<file path="config.mk">
export PLATFORM = asap7
export DESIGN_NAME = serial_add_ctrl
export DESIGN_NICKNAME = d
export VERILOG_FILES = /design/src/rtl/serial_add_ctrl.sv
export SDC_FILE = /design/constraint.sdc
export NUM_CORES = 1
export LEC_CHECK = 0
export BUFFER_PORTS_ARGS = -buffer_cell BUFx2_ASAP7_75t_R
export CAP_MARGIN = 10
export CORE_ASPECT_RATIO = 0.8
export CORE_MARGIN = 0.75
export CORE_UTILIZATION = 51
export CORNER = BC
export DETAILED_ROUTE_END_ITERATION = 7
export PLACE_DENSITY_LB_ADDON = 0.2
export SETUP_SLACK_MARGIN = 2.0
export SLEW_MARGIN = 10
export SYNTH_ARGS = -nofsm -noshare
export SYNTH_HDL_FRONTEND = slang
export SYNTH_SLANG_ARGS = --single-unit
export TNS_END_PERCENT = 20
</file>
<file path="constraint.sdc">
# times in ps, capacitances in fF
create_clock -name clk -period 150 [get_ports clk]
set_input_delay 15 -clock clk [delete_from_list [all_inputs] [get_ports clk]]
set_output_delay 15 -clock clk [all_outputs]
set_load 10 [all_outputs]
</file>
<file path="src/rtl/serial_add_ctrl.sv">
// Controller for a bit-serial adder. It shifts parallel operands out LSB first,
// collects the registered sum bits and returns them as a parallel result.
//
// state | meaning
// IDLE  | waiting for start; operands latched when start is accepted
// SHIFT | presenting operand bit cnt with en=1; capturing sum bits from cnt=1 on
// DRAIN | en=0, capturing the MSB sum bit and the adder overflow flag
// DONE  | one-cycle done pulse; result/overflow valid
module serial_add_ctrl #(
  parameter int WIDTH = 8
) (
  input  logic             clk,
  input  logic             reset,
  input  logic             start,
  input  logic [WIDTH-1:0] op_a,
  input  logic [WIDTH-1:0] op_b,
  output logic             a,
  output logic             b,
  output logic             en,
  input  logic             sum_in,
  input  logic             ovf_in,
  output logic             busy,
  output logic             done,
  output logic [WIDTH-1:0] result,
  output logic             overflow
);

  localparam int CW = (WIDTH > 2) ? $clog2(WIDTH) : 1;
  localparam logic [CW-1:0] LAST = CW'(WIDTH - 1);

  typedef enum logic [1:0] {
    IDLE  = 2'd0,
    SHIFT = 2'd1,
    DRAIN = 2'd2,
    DONE  = 2'd3
  } state_t;

  state_t           state;
  state_t           state_nxt;
  logic [WIDTH-1:0] sh_a;
  logic [WIDTH-1:0] sh_b;
  logic [WIDTH-1:0] cap;
  logic [WIDTH-1:0] cap_nxt;
  logic [CW-1:0]    cnt;

  always_ff @(posedge clk) begin
    if (reset) begin
      state <= IDLE;
    end else begin
      state <= state_nxt;
    end
  end

  always_comb begin
    state_nxt = state;
    unique case (state)
      IDLE:    if (start) state_nxt = SHIFT;
      SHIFT:   if (cnt == LAST) state_nxt = DRAIN;
      DRAIN:   state_nxt = DONE;
      DONE:    state_nxt = IDLE;
      default: state_nxt = IDLE;
    endcase
  end

  // Sum bits arrive LSB first, so shifting right leaves bit 0 at the bottom
  // after exactly WIDTH captures.
  assign cap_nxt = {sum_in, cap[WIDTH-1:1]};

  always_ff @(posedge clk) begin
    if (reset) begin
      sh_a <= '0;
      sh_b <= '0;
      cap  <= '0;
      cnt  <= '0;
    end else begin
      unique case (state)
        IDLE: begin
          if (start) begin
            sh_a <= op_a;
            sh_b <= op_b;
            cap  <= '0;
            cnt  <= '0;
          end
        end
        SHIFT: begin
          sh_a <= sh_a >> 1;
          sh_b <= sh_b >> 1;
          if (cnt != LAST) cnt <= cnt + CW'(1);
          if (cnt != '0) cap <= cap_nxt;
        end
        DRAIN: begin
          cap <= cap_nxt;
        end
        default: begin
        end
      endcase
    end
  end

  // Loaded on the DRAIN->DONE edge so the new value is visible together with done.
  always_ff @(posedge clk) begin
    if (reset) begin
      result   <= '0;
      overflow <= 1'b0;
    end else if (state == DRAIN) begin
      result   <= cap_nxt;
      overflow <= ovf_in;
    end
  end

  assign en   = (state == SHIFT);
  assign a    = en & sh_a[0];
  assign b    = en & sh_b[0];
  assign busy = (state != IDLE);
  assign done = (state == DONE);

endmodule
</file>
# Yosys cells after proc, flatten, opt, wreduce, memory -nomap -nowiden

Cells that the tools add are included.
Widths: inputs -> output; s select.

Register bits after elaboration: 38
Bits of input ports: 21
Logic and storage cells: 41

$add $sub $neg: 1
Equality and inequality tests: 9
Mux-type cells: 13
Bitwise gates (word level): 2
Reduce and logical (&&, ||, !) cells: 9

Operator list:

| cell                | count |
|---|---|
| $mux 8              | 4 |
| $pmux 8 s2          | 2 |
| $pmux 8 s3          | 1 |
| $pmux 2 s4          | 1 |
| $mux 3              | 2 |
| $ne 2x1->1 const B  | 3 |
| $pmux 3 s2          | 1 |
| $reduce_and 3->1    | 2 |
| $reduce_bool 3->1   | 2 |
| $eq 2x2->1 const B  | 2 |
| $mux 2              | 2 |
| $reduce_and 2->1    | 2 |
| $reduce_bool 2->1   | 2 |
| $add 3x1->3 const B | 1 |
| $eq 3x3->1 const B  | 1 |
| $ne 3x3->1 const B  | 1 |
| $and 1x1->1         | 2 |
| $eq 2x1->1 const B  | 1 |
| $logic_not 2->1     | 1 |
| $ne 2x2->1 const B  | 1 |

# Longest topological paths before layout

Gate-level depths: netlist of the first run.

Depth in word-level cells: 3
Depth in mapped cells: 6

# Least setup slack after synthesis of the first run

Ideal clock, no wire load.

Path kind: register -> register
Start point: reg state[1]
End point: reg sh_b[0]
Library setup time: 15.2 ps
Data arrival time: 139.7 ps
Data required time: 134.8 ps
Setup slack: -4.8 ps
Cell stages (with the launch flop): 6
Buffers on the path: 2
Period minus slack after synthesis: 154.8 ps
Cell sequence: DFFHQNx1 BUFx3 BUFx2 AND3x1 AO21x1 OA211x2

Word-level cells in the longest chain between the ends: 3
Elaborated cells on any way between the ends: 6

RTL lines:

| what                                                             | line | text |
|---|---|---|
| from (decl)                                                      | 38   | `state_t state;` |
| from (signal assigned)                                           | 50   | `state <= state_nxt;` |
| $eq 2x1->1 or $logic_not 2->1 (tied branches)                    | 76   | `unique case (state)` |
| $reduce_bool 2->1 (no source line) or $ne 2x2->1 (tied branches) | -    |  |
| $reduce_and 2->1 (no source line)                                | -    |  |
| to (signal assigned)                                             | 80   | `sh_b <= op_b;` |
| to (signal assigned)                                             | 87   | `sh_b <= sh_b >> 1;` |
| to (decl)                                                        | 41   | `logic [WIDTH-1:0] sh_b;` |

Parallel ways exist; a longest one is shown, timed or not.
A chain may end at the register's enable or synchronous reset.

# Final worst setup path of the first run

Start point: reg state[0]
End point: out a

Word-level cells in the longest chain between the ends: 2

RTL lines:

| what        | line | text |
|---|---|---|
| $eq 2x1->1  | 111  | `assign en = (state == SHIFT);` |
| $and 1x1->1 | 112  | `assign a = en & sh_a[0];` |
| to (decl)   | 17   | `output logic a,` |

No other way between the ends.

==> results summary, run 1 <==
The flow ran to the end, but the final reports show violations. The checks that failed: negative setup slack. The maximum number of pins on one net before global-route repair came out at 25. The data arrival time of the critical path is 156 ps.

The switching fraction of total power is 35.0%. The average instance area after synthesis is 0.124 um2. The most frequent cell after synthesis is DFFHQNx1. In this run, CTS created clock tree buffers numbering 5. The number of vias per cell came out at 6.28. TritonCTS built the clock tree. The floorplan die area came out at 75.9 um2. The cell-internal power came out at 0.000784 W. CTS placed an instance of BUFx2 at the clock tree root. The headroom to the max-slew limit came out at 82.4%. The count of nets left with antenna violations once routing finished came out at 0.

The worst clock skew on the final layout came out at 2.96 ps. The number of cells produced by synthesis is 214. Of all flip-flops after synthesis, the portion carrying an async set or reset was 0%. Across the run, the number of max-cap violations was 0. The part of the Yosys area used for sequential elements came out at 40.7%. The later-pin clock latency in the skew report is 38 ps.

The delay contributed by the slowest stage of the critical path came out at 43 ps. The timing-limited maximum frequency is 5860 MHz. In the post-route analysis, the smallest setup slack over all paths is -20.7 ps. Walking the worst path, the cells encountered are BUFx3 -> INVx4 -> NAND2x2 -> BUFx6f -> NOR2x2 -> BUFx6f.

The final weighted congestion in routability-driven placement came out at 0.531. By count the netlist is led by DFFHQNx1 (37), INVx1 (34), AO21x1 (25), OA211x2 (24), NAND2x1 (18). The clock slew at the register clock pins of the worst setup and hold paths is 25 ps. For this run, the leading register cell type out of synthesis is DFFHQNx1.

The power per cell area came out at 34000 nW/um2. The number of max-slew violations in the final report came out at 0. The largest total area in the synthesized netlist belongs to DFFHQNx1. In the routed design, unresolved DRC markers number 0. The min-delay analysis places its worst path in the category in2reg. The first global-routing pass estimated 787 um of wire. The initial cell density of the core came out at 53.0%. The count of final setup violators came out at 28. The tightest hold margin is 7.27 ps. Setup repair after global routing could not meet its margin everywhere. The combined global-route utilization of all metal layers came out at 8.18%. The flip-flop and latch count after synthesis came out at 37. Per report_power, the sequential group accounts for 39.2% of the total.

The family with the most delay on the worst path is buffers and inverters. The antenna diode count is 0. The highest net fanout along the worst path came out at 4. The number of clock sinks seen by CTS is 37. The Yosys warning count is 1. The global-route congestion overflow total is 0. By area the synthesized netlist is led by DFFHQNx1 (41%), OA211x2 (11%), AO21x1 (8.3%). The count of buffers inserted at the top-level ports is 34. The total number of nets in the final design is 309. The core utilization of the finished layout is 71.1%.

The iteration count of the initial detailed-routing pass is 3. After synthesis, the netlist uses 27 different library cells. For the pin with the worst max-slew slack, the measured transition is 56.4 ps. The H-tree was split into 2 levels. After detailed routing, the average wire length per cell comes to 1.47 um. Data on the critical path is required at its endpoint by 135 ps. The critical path in this run is classified as reg2out. The final critical delay including setup and external delays came out at 171 ps.

The reported leakage power came out at 24.0 nW. The power after layout is 0.00121 W. The peak supply drop came out at 0.0113 V. The relative contribution of the clock network to total power is 15.7%.

Compared with the post-synthesis result, the final layout area differs by 34.2%. The final wirelength came out at 493 um. In this run the horizontal extent of the chip is 9.56 um. Of the total power, combinational logic draws 45.1%. The detailed placement HPWL came out at 336 um. Summed over all nets, the switching power comes to 0.000423 W. The cell that appears most often on the critical path is BUFx6f. The count of buffer and inverter cells on the critical path came out at 4. The layout cell share with drive strength beyond 1 is 47.8%.

The slowest cell on the critical path is DFFHQNx1. The placeable core area came out at 50.0 um2. After synthesis, the largest area contributor takes up 40.7% of total cell area. The number of top-level pins is 35.

The total count of hold-check failures in the final report is 0. The row count came out at 23. For this block, the initial DRC count from the detailed router was 40. The worst setup path is launched from a register. The worst setup path is captured at an output port.

The summed instance area of the synthesized netlist is 26.5 um2. The final critical path takes up 114% of the cycle. The number of global-route vias before repair came out at 1860. The total vias in the final route came out at 2104. The number of buffers on the longest clock path came out at 2.

The height of the chip is 7.94 um. The post-synth net total came out at 235.
[metrics by stage]
| stage | setup slack, ps | setup TNS, ps | instance area, um2 | cells |
|---|---|---|---|---|
| after global placement | -2.64 | -3.61 | 32.0 | 306 |
| final | -20.7 | -283 | 35.5 | 335 |
| after CTS | -21.4 | -176 | 34.0 | 324 |
| after global routing | -28.1 | -457 | 35.5 | 335 |
| after floorplan | -1.16 | -1.29 | 26.7 | 214 |
| after detailed placement | -4.70 | -11.2 | 32.0 | 306 |
[logic make-up (layout without fill, tap and decap cells)]
| logic type | count (synthesis) | count (layout) | share of synthesized area [%] |
|---|---|---|---|
| buf+inv | 51 | 126 | 10.8 |
| simple gates | 55 | 55 | 18.8 |
| xor+xnor | 1 | 1 | 0.606 |
| compound gates | 70 | 70 | 29.1 |
| flops | 37 | 37 | 40.7 |
[routing by layer]
metal  part of all wire, %  routed length (um)  up-vias  global-route usage, %
M6                       0                   0        0                      0
M2                      44                 217     1098                   20.8
M4                     9.7                  48       20                   3.35
M7                       0                   0        -                      0
M5                     2.2                  11        0                   1.80
M3                      44                 216      115                   14.1
M1                       -                   -      871                      -
[power groups by stage]
stage	combinational [W]	clock (W)	sequential, W
2_1_floorplan	0.000351	0	0.000488
3_3_place_gp	0.000455	0	0.000489
3_5_place_dp	0.000457	0	0.000489
4_1_cts	0.000494	0.000191	0.000473
5_1_grt	0.000566	0.000200	0.000476
6_report	0.000544	0.000189	0.000474
[cell type report]
| cell class | instances | area (um2) |
|---|---|---|
| well taps | 46 | 1.34 |
| repair buffers | 82 | 7.90 |
| inverters | 36 | 1.72 |
| clock buffers | 8 | 0.583 |
| flip-flops and latches | 37 | 10.8 |
| fillers | 270 | 14.4 |
| multi-input cells | 126 | 13.2 |
[worst reg2reg max path, delay by kind of cell, from the launching register on]
family,cells,stage delay (ps)
DFF,1,42
and+or+nand+nor,1,9
buffers and inverters,5,73
AOI/OAI and AO/OA,2,34
[registers in the layout, summed over array words and instances (netlist names)]
signal,flops
state,2
overflow,1
cap,7
cnt,3
sh_b,8
sh_a,8
result,8
[cell usage in the layout (no fill, tap or decap), drive strengths merged, types with 4 or more instances in the layout]
master,synthesis,final
OAI21,8,8
NAND2,19,19
OR3,4,4
NOR2,5,5
AO21,25,25
OA211,24,24
DFFHQN,37,37
BUF,15,90
AO221,5,5
INV,36,36
OR2,6,6
AND3,17,17
[worst paths after layout]
kind | start | endpoint | slack [ps] | cells after the start
setup / recovery | state[0] | a | -21 | 6
hold / removal | ovf_in | overflow | 7 | 3
setup reg to reg | state[0] | sh_a[6] | -15 | 8
hold reg to reg | cnt[2] | cnt[2] | 45 | 1
[what timing repair did]
item / CTS / global route
pin swaps: 5 / 3
endpoints found under the hold margin: 5 / 0
setup endpoints to repair: 9 / 39
cloned: 0 / 3
hold buffers: 5 / 0
resized for setup: 21 / 13
setup buffers: 5 / 9
Note: power is estimated with default switching activity, not from simulation.
==> inputs of run 2 (changes only) <==
--- a/config.mk
+++ b/config.mk
@@ -12,7 +12,8 @@
 export CORE_UTILIZATION = 51
 export CORNER = BC
 export DETAILED_ROUTE_END_ITERATION = 7
-export PLACE_DENSITY_LB_ADDON = 0.2
+export GPL_TIMING_DRIVEN = 0
+export PLACE_DENSITY = 0.77
 export SETUP_SLACK_MARGIN = 2.0
 export SLEW_MARGIN = 10
 export SYNTH_ARGS = -nofsm -noshare
==> results summary, run 2 (synthesized netlist as in run 1, its figures left out) <==
The flow ran to the end, but the final reports show violations. The checks that failed: negative setup slack. The source of the worst register-to-register timing path is state[1]. The clock slew at the register clock pins of the worst setup and hold paths is 27 ps.

The total overflow left after global routing is 0. The library cell used most frequently in the layout, excluding fill and tap cells, is BUFx2. Global routing used 8.89% of the available tracks. The smallest clock period supported by the final layout is computed as 172 ps. The maximum number of pins on one net before global-route repair is 13. The total count of hold-check failures in the final report came out at 0. Across the run, the number of max-cap violations was 0.

The largest registers in the layout are result x8, sh_a x8, sh_b x8. The slowest stage of the critical path is the DFFHQNx2 cell. The data arrival time of the critical path came out at 157 ps. The critical path in this run is classified as reg2out. The count of buffers inserted at the top-level ports came out at 34.

The wire-length estimate of the detail-placed layout is 339 um. The height of the chip came out at 7.94 um. Dividing the detail-routed via count by the number of cells gives 6.34. The final weighted congestion in routability-driven placement is 0.566.

For this run, design rule violations remaining after detail routing come to 0. 35 I/O pins were placed. The final layout contains routed wiring with a total length of 499 um. The worst path setup slack after routing is -22.5 ps. The total vias in the final route is 2043. The die is 9.56 um wide.

At the placement stage, the worst setup path has a slack of -7.25 ps. The die covers 75.9 um2. The TritonCTS clock tree is built. The number of max-slew violations in the final report came out at 0. The layout cell share with drive strength beyond 1 is 44.6%. The startpoint identified for the worst hold timing path is ovf_in. The tightest hold margin came out at 5.00 ps. The iteration count of the initial detailed-routing pass came out at 4. The number of buffers on the longest clock path came out at 2. For this design the ratio of total power to cell area is 35200 nW/um2.

On the worst path, the slowest cell contributes a delay of 49 ps. Tracing the worst setup path back leads to its startpoint at state[1]. The required time of the critical path is 135 ps.

IR analysis of the VDD net gives a maximum drop of 0.0112 V. Headroom to the max-slew limit came out at 82.2%. The critical path launch point type is a register.

The highest net fanout along the worst path is 3. Walking the worst path, the cells encountered are BUFx6f -> NAND2x2 -> BUFx6f -> NOR2x2 -> BUFx6f. The clock reaches the later pin of the worst-skew pair after 39 ps. Among the stages of the critical path, the cell type that occurs most often is BUFx6f. The placeable core area is 50.0 um2. The first global-routing pass estimated 829 um of wire. The worst hold path belongs to the class in2reg.

The timing-limited maximum frequency came out at 5800 MHz. The final critical path takes up 115% of the cycle. Total power for the finished layout comes to 0.00121 W. The number of clock sinks seen by CTS is 37.

At the pin with the least slew margin, the transition time is 56.9 ps. The remaining antenna violation count is 0. The row count came out at 23. Setup violations remaining at the end of the flow were counted as 39.

The endpoint type of the worst setup path is an output port. The initial DRC count is 54. The antenna diode count came out at 0. The CTS buffer count is 5. Dividing the detail-routed wire length by the instance count gives 1.55 um.

The total number of nets in the final design came out at 296. The clock root buffer is BUFx2. The reported leakage power is 22.8 nW. The worst clock skew on the final layout is 3.52 ps.

The number of H-tree levels is 2. The library cells used most frequently in the layout, excluding fill and tap cells, are BUFx2 (44), DFFHQNx1 (36), INVx1 (33), AO21x1 (25), OA211x2 (24). The initial utilization of the core area, before any placement, comes to 53.0%. The core utilization of the finished layout is 68.6%.

Setup repair after global routing could not meet its margin everywhere. Relative to the synthesized area, the layout overhead comes to 29.5%. The number of global-route vias before repair was 1953.
run 2: cell count changes in the layout (fill, tap and decap cells not counted), sizes merged:
cell,change
BUF,-15
INV,+2
run 2: path summary, 6_finish.rpt:
path / to / slack, ps / depth (start not counted)
worst min register to register: cnt[2] / 44 / 1
worst min-delay path: overflow / 5 / 3
worst max-delay path: b / -22 / 5
worst max register to register: cap[1] / -18 / 6
run 2: timing repair:
item	CTS	global route
pin swaps	2	4
endpoints found under the hold margin	5	0
gates resized for setup	31	6
setup endpoints to repair	29	41
setup buffers	11	4
cloned	0	0
hold buffers	5	0
run 2: report_power, final:
part           switching, W  internal [W]  leakage, nW  total [W]
registers         0.0000283      0.000446         6.05   0.000474
clock network      0.000132     0.0000976        0.544   0.000230
logic              0.000268      0.000235         16.2   0.000503
run 2: worst max-delay path: cells and delay by family, from the launching register on:
| kind | cells | cell delay, ps |
|---|---|---|
| buffers and inverters | 3 | 50 |
| AND/OR/NAND/NOR | 2 | 17 |
| flip-flops | 1 | 49 |
run 2: layout make-up:
cell class,instances,area (um2)
clock inverters,2,0.146
well taps,46,1.34
inverters,36,1.75
multi-input cells,126,13.1
plain buffers,15,1.68
clock buffers,6,0.598
repair buffers,54,4.90
flip-flops and latches,37,10.8
fillers,265,15.7
run 2: stage by stage:
step | setup TNS [ps] | area [um2] | instances
3_5_place_dp | -97.9 | 30.5 | 294
2_1_floorplan | -1.29 | 26.7 | 214
5_1_grt | -548 | 34.3 | 322
3_3_place_gp | -84.4 | 30.5 | 294
4_1_cts | -321 | 33.5 | 318
6_report | -365 | 34.3 | 322
run 2: per-layer routing:
metal	GRT usage, %	up-vias	part of all wire [%]	wire, um
M4	2.85	23	10	50
M2	21.3	1047	42	210
M7	0	-	0	0
M6	0	0	0	0
M5	3.54	0	3.4	17
M1	-	845	-	-
M3	16.0	128	44	221
==> inputs of run 3 (changes only) <==
--- a/config.mk
+++ b/config.mk
@@ -9,11 +9,11 @@
 export CAP_MARGIN = 10
 export CORE_ASPECT_RATIO = 0.8
 export CORE_MARGIN = 0.75
-export CORE_UTILIZATION = 51
+export CORE_UTILIZATION = 56
 export CORNER = BC
 export DETAILED_ROUTE_END_ITERATION = 7
 export GPL_TIMING_DRIVEN = 0
-export PLACE_DENSITY = 0.77
+export PLACE_DENSITY = 0.8
 export SETUP_SLACK_MARGIN = 2.0
 export SLEW_MARGIN = 10
 export SYNTH_ARGS = -nofsm -noshare
==> constraint.sdc (replaced) <==
# times in ps, capacitances in fF
create_clock -name clk -period 160 [get_ports clk]
set_input_delay 16 -clock clk [delete_from_list [all_inputs] [get_ports clk]]
set_output_delay 16 -clock clk [all_outputs]
set_load 10 [all_outputs]
==> results summary, run 3 (synthesized netlist as in run 1, its figures left out) <==
The run finished, with violations left. The final reports fail on negative setup slack. The required time of the critical path is 144 ps. The final wirelength is 496 um.

In this run the power spent charging and discharging nets is 0.000395 W. In this run the static leakage power is 23.4 nW. Data on the critical path arrives at its endpoint at 158 ps. Entering global routing, the biggest net connects 12 pins.

The critical path goes through BUFx6f -> INVx6 -> NAND2x2 -> BUFx6f -> NOR2x2 -> BUFx6f. Together, buffers and inverters on the worst path number 4. Measured against its own limit, the worst slew margin works out to 82.5%. The horizontal die dimension is 9.19 um. TritonCTS built the clock tree. The iteration count of the initial detailed-routing pass came out at 3. The later-pin clock latency in the skew report came out at 39 ps. Dividing the final minimum period by the clock period gives 109%. The first global-routing pass estimated 780 um of wire. Leaving out fill and tap cells, the most frequent cells in the layout are BUFx2 (44), DFFHQNx1 (36), INVx1 (34), AO21x1 (25), OA211x2 (24).

The class of the tightest hold or removal check is in2reg. The placeable core area came out at 45.5 um2. The power per cell area came out at 33900 nW/um2. The slowest stage of the critical path is the DFFHQNx1 cell. The number of global-route vias before repair was 1821. The detailed placement HPWL came out at 333 um. Detailed routing placed a total of 228 um of wire on M3. The total number of nets in the final design is 296. The post-placement worst setup slack is -4.70 ps. The remaining antenna violation count came out at 0. The number of clock sinks seen by CTS came out at 37.

The highest net fanout along the worst path came out at 4. The H-tree was split into 2 levels. Cells with a size suffix above 1 make up 44.6% of the layout. The initial utilization of the core area, before any placement, comes to 58.1%. The row count is 22. The critical path in this run is classified as reg2out. The total count of hold-check failures in the final report came out at 0. Per report_power, the clock group accounts for 21.3% of the total. STA classifies the critical path endpoint as an output port. Once layout is complete, the cells apart from fillers number 320. The routed length per instance is 1.55 um.

The count of maximum capacitance violations came out at 0. The logic gate share of total power is 40.8%. The number of top-level pins is 35.

In this design, the largest share of critical-path delay is due to buffers and inverters. The tightest hold margin is 8.18 ps. The floorplan die area came out at 70.3 um2. The clock slew at the register clock pins of the worst setup and hold paths came out at 26 ps. In this run, CTS created clock tree buffers numbering 5. The count of buffers inserted at the top-level ports is 34.

The library cell appearing most often on the critical path is BUFx6f. The antenna diode count came out at 0. Relative to the synthesized area, the layout overhead comes to 30.8%.

The worst setup path is launched from a register. At the pin with the least slew margin, the transition time is 55.9 ps. The height of the chip is 7.65 um. Setup repair after global routing could not meet its margin everywhere.

The wire length on M4 came out at 46 um. The sequential group share of total power came out at 37.8%. The combined global-route utilization of all metal layers is 8.71%.

The global-route congestion overflow total came out at 0. The delay contributed by the slowest stage of the critical path is 42 ps. The peak supply drop is 0.0116 V. The number of buffers on the longest clock path is 2.

The total vias in the final route is 2082. The M2 wire length is 210 um. The number of max-slew violations in the final report came to 0. The final-layout fill cell count came out at 225. The largest registers in the layout are result x8, sh_a x8, sh_b x8. The final critical delay including setup and external delays came out at 174 ps. On the final layout, the worst clock skew is 3.93 ps. The worst path setup slack after routing came out at -14.0 ps. Leaving out fill and tap cells, the most frequent cell in the layout is BUFx2.

In this run, the number of DRC markers left after iteration 0 of detailed routing was 38. The remaining design rule violation count came out at 0. The final weighted congestion in routability-driven placement is 0.548. Derived from the worst setup path, the maximum achievable clock frequency is 5750 MHz. The number of vias per cell came out at 6.51. The cell-internal power came out at 0.000780 W.

The count of final setup violators came out at 12. The clock root buffer is BUFx2. The count of placed standard cells including taps came out at 292. The switching fraction of total power is 33.6%.
==> run 3: through the flow <==
| step | power [W] | setup TNS, ps | util, % | cell area, um2 |
|---|---|---|---|---|
| after floorplan | 0.000779 | 0 | - | 26.5 |
| after global placement | 0.000836 | -27.9 | 66.4 | 30.2 |
| after detailed placement | 0.000838 | -35.2 | 66.4 | 30.2 |
| after CTS | 0.00112 | -68.7 | 72.7 | 33.1 |
| after global routing | 0.00120 | -138 | 76.0 | 34.6 |
| final | 0.00117 | -63.8 | 76.0 | 34.6 |
==> run 3: timing repair <==
action	in CTS	in global routing
pin swaps	5	11
hold buffers	5	0
setup buffers	9	7
endpoints found under the setup margin	14	30
endpoints found under the hold margin	5	0
gates resized for setup	29	22
==> run 3: worst paths after layout <==
check | from | end | slack, ps | cells after the start
setup reg to reg | state[0] | cnt[0] | -6 | 6
hold reg to reg | cnt[2] | cnt[2] | 45 | 1
setup / recovery | state[0] | a | -14 | 6
hold / removal | op_b[3] | sh_b[3] | 8 | 3
==> run 3: final cells by class <==
type | count | area, um2 | share of cell area [%]
Clock buffer | 8 | 0.904 | 2.61
Timing Repair Buffer | 55 | 4.81 | 13.9
Multi-Input combinational cell | 126 | 13.1 | 37.9
Inverter | 36 | 1.66 | 4.80
Buffer | 14 | 2.04 | 5.89
Tap cell | 44 | 1.28 | 3.71
Sequential cell | 37 | 10.8 | 31.2
==> run 3: layer usage <==
layer	vias to the layer above	GRT usage [%]	part of all wire, %
M1	845	-	-
M2	1087	21.4	42
M3	127	15.7	46
M4	23	2.69	9.3
M5	0	2.63	2.2
M6	0	0	0
M7	-	0	0
==> run 3: worst reg2reg max path, stage delays in order, from the launching register on <==
cell and delay [ps]:
DFFHQNx1 40, BUFx6f 17, BUFx3 17, OR4x1 26, OA211x2 32, OA21x2 22
NOR2x2 7
==> run 3: power by group through the flow <==
| stage | combinational, W | clock, W | sequential (W) |
|---|---|---|---|
| 6_report | 0.000480 | 0.000250 | 0.000444 |
| 2_1_floorplan | 0.000323 | 0 | 0.000455 |
| 3_5_place_dp | 0.000380 | 0 | 0.000458 |
| 3_3_place_gp | 0.000379 | 0 | 0.000457 |
| 5_1_grt | 0.000496 | 0.000262 | 0.000447 |
| 4_1_cts | 0.000429 | 0.000251 | 0.000445 |
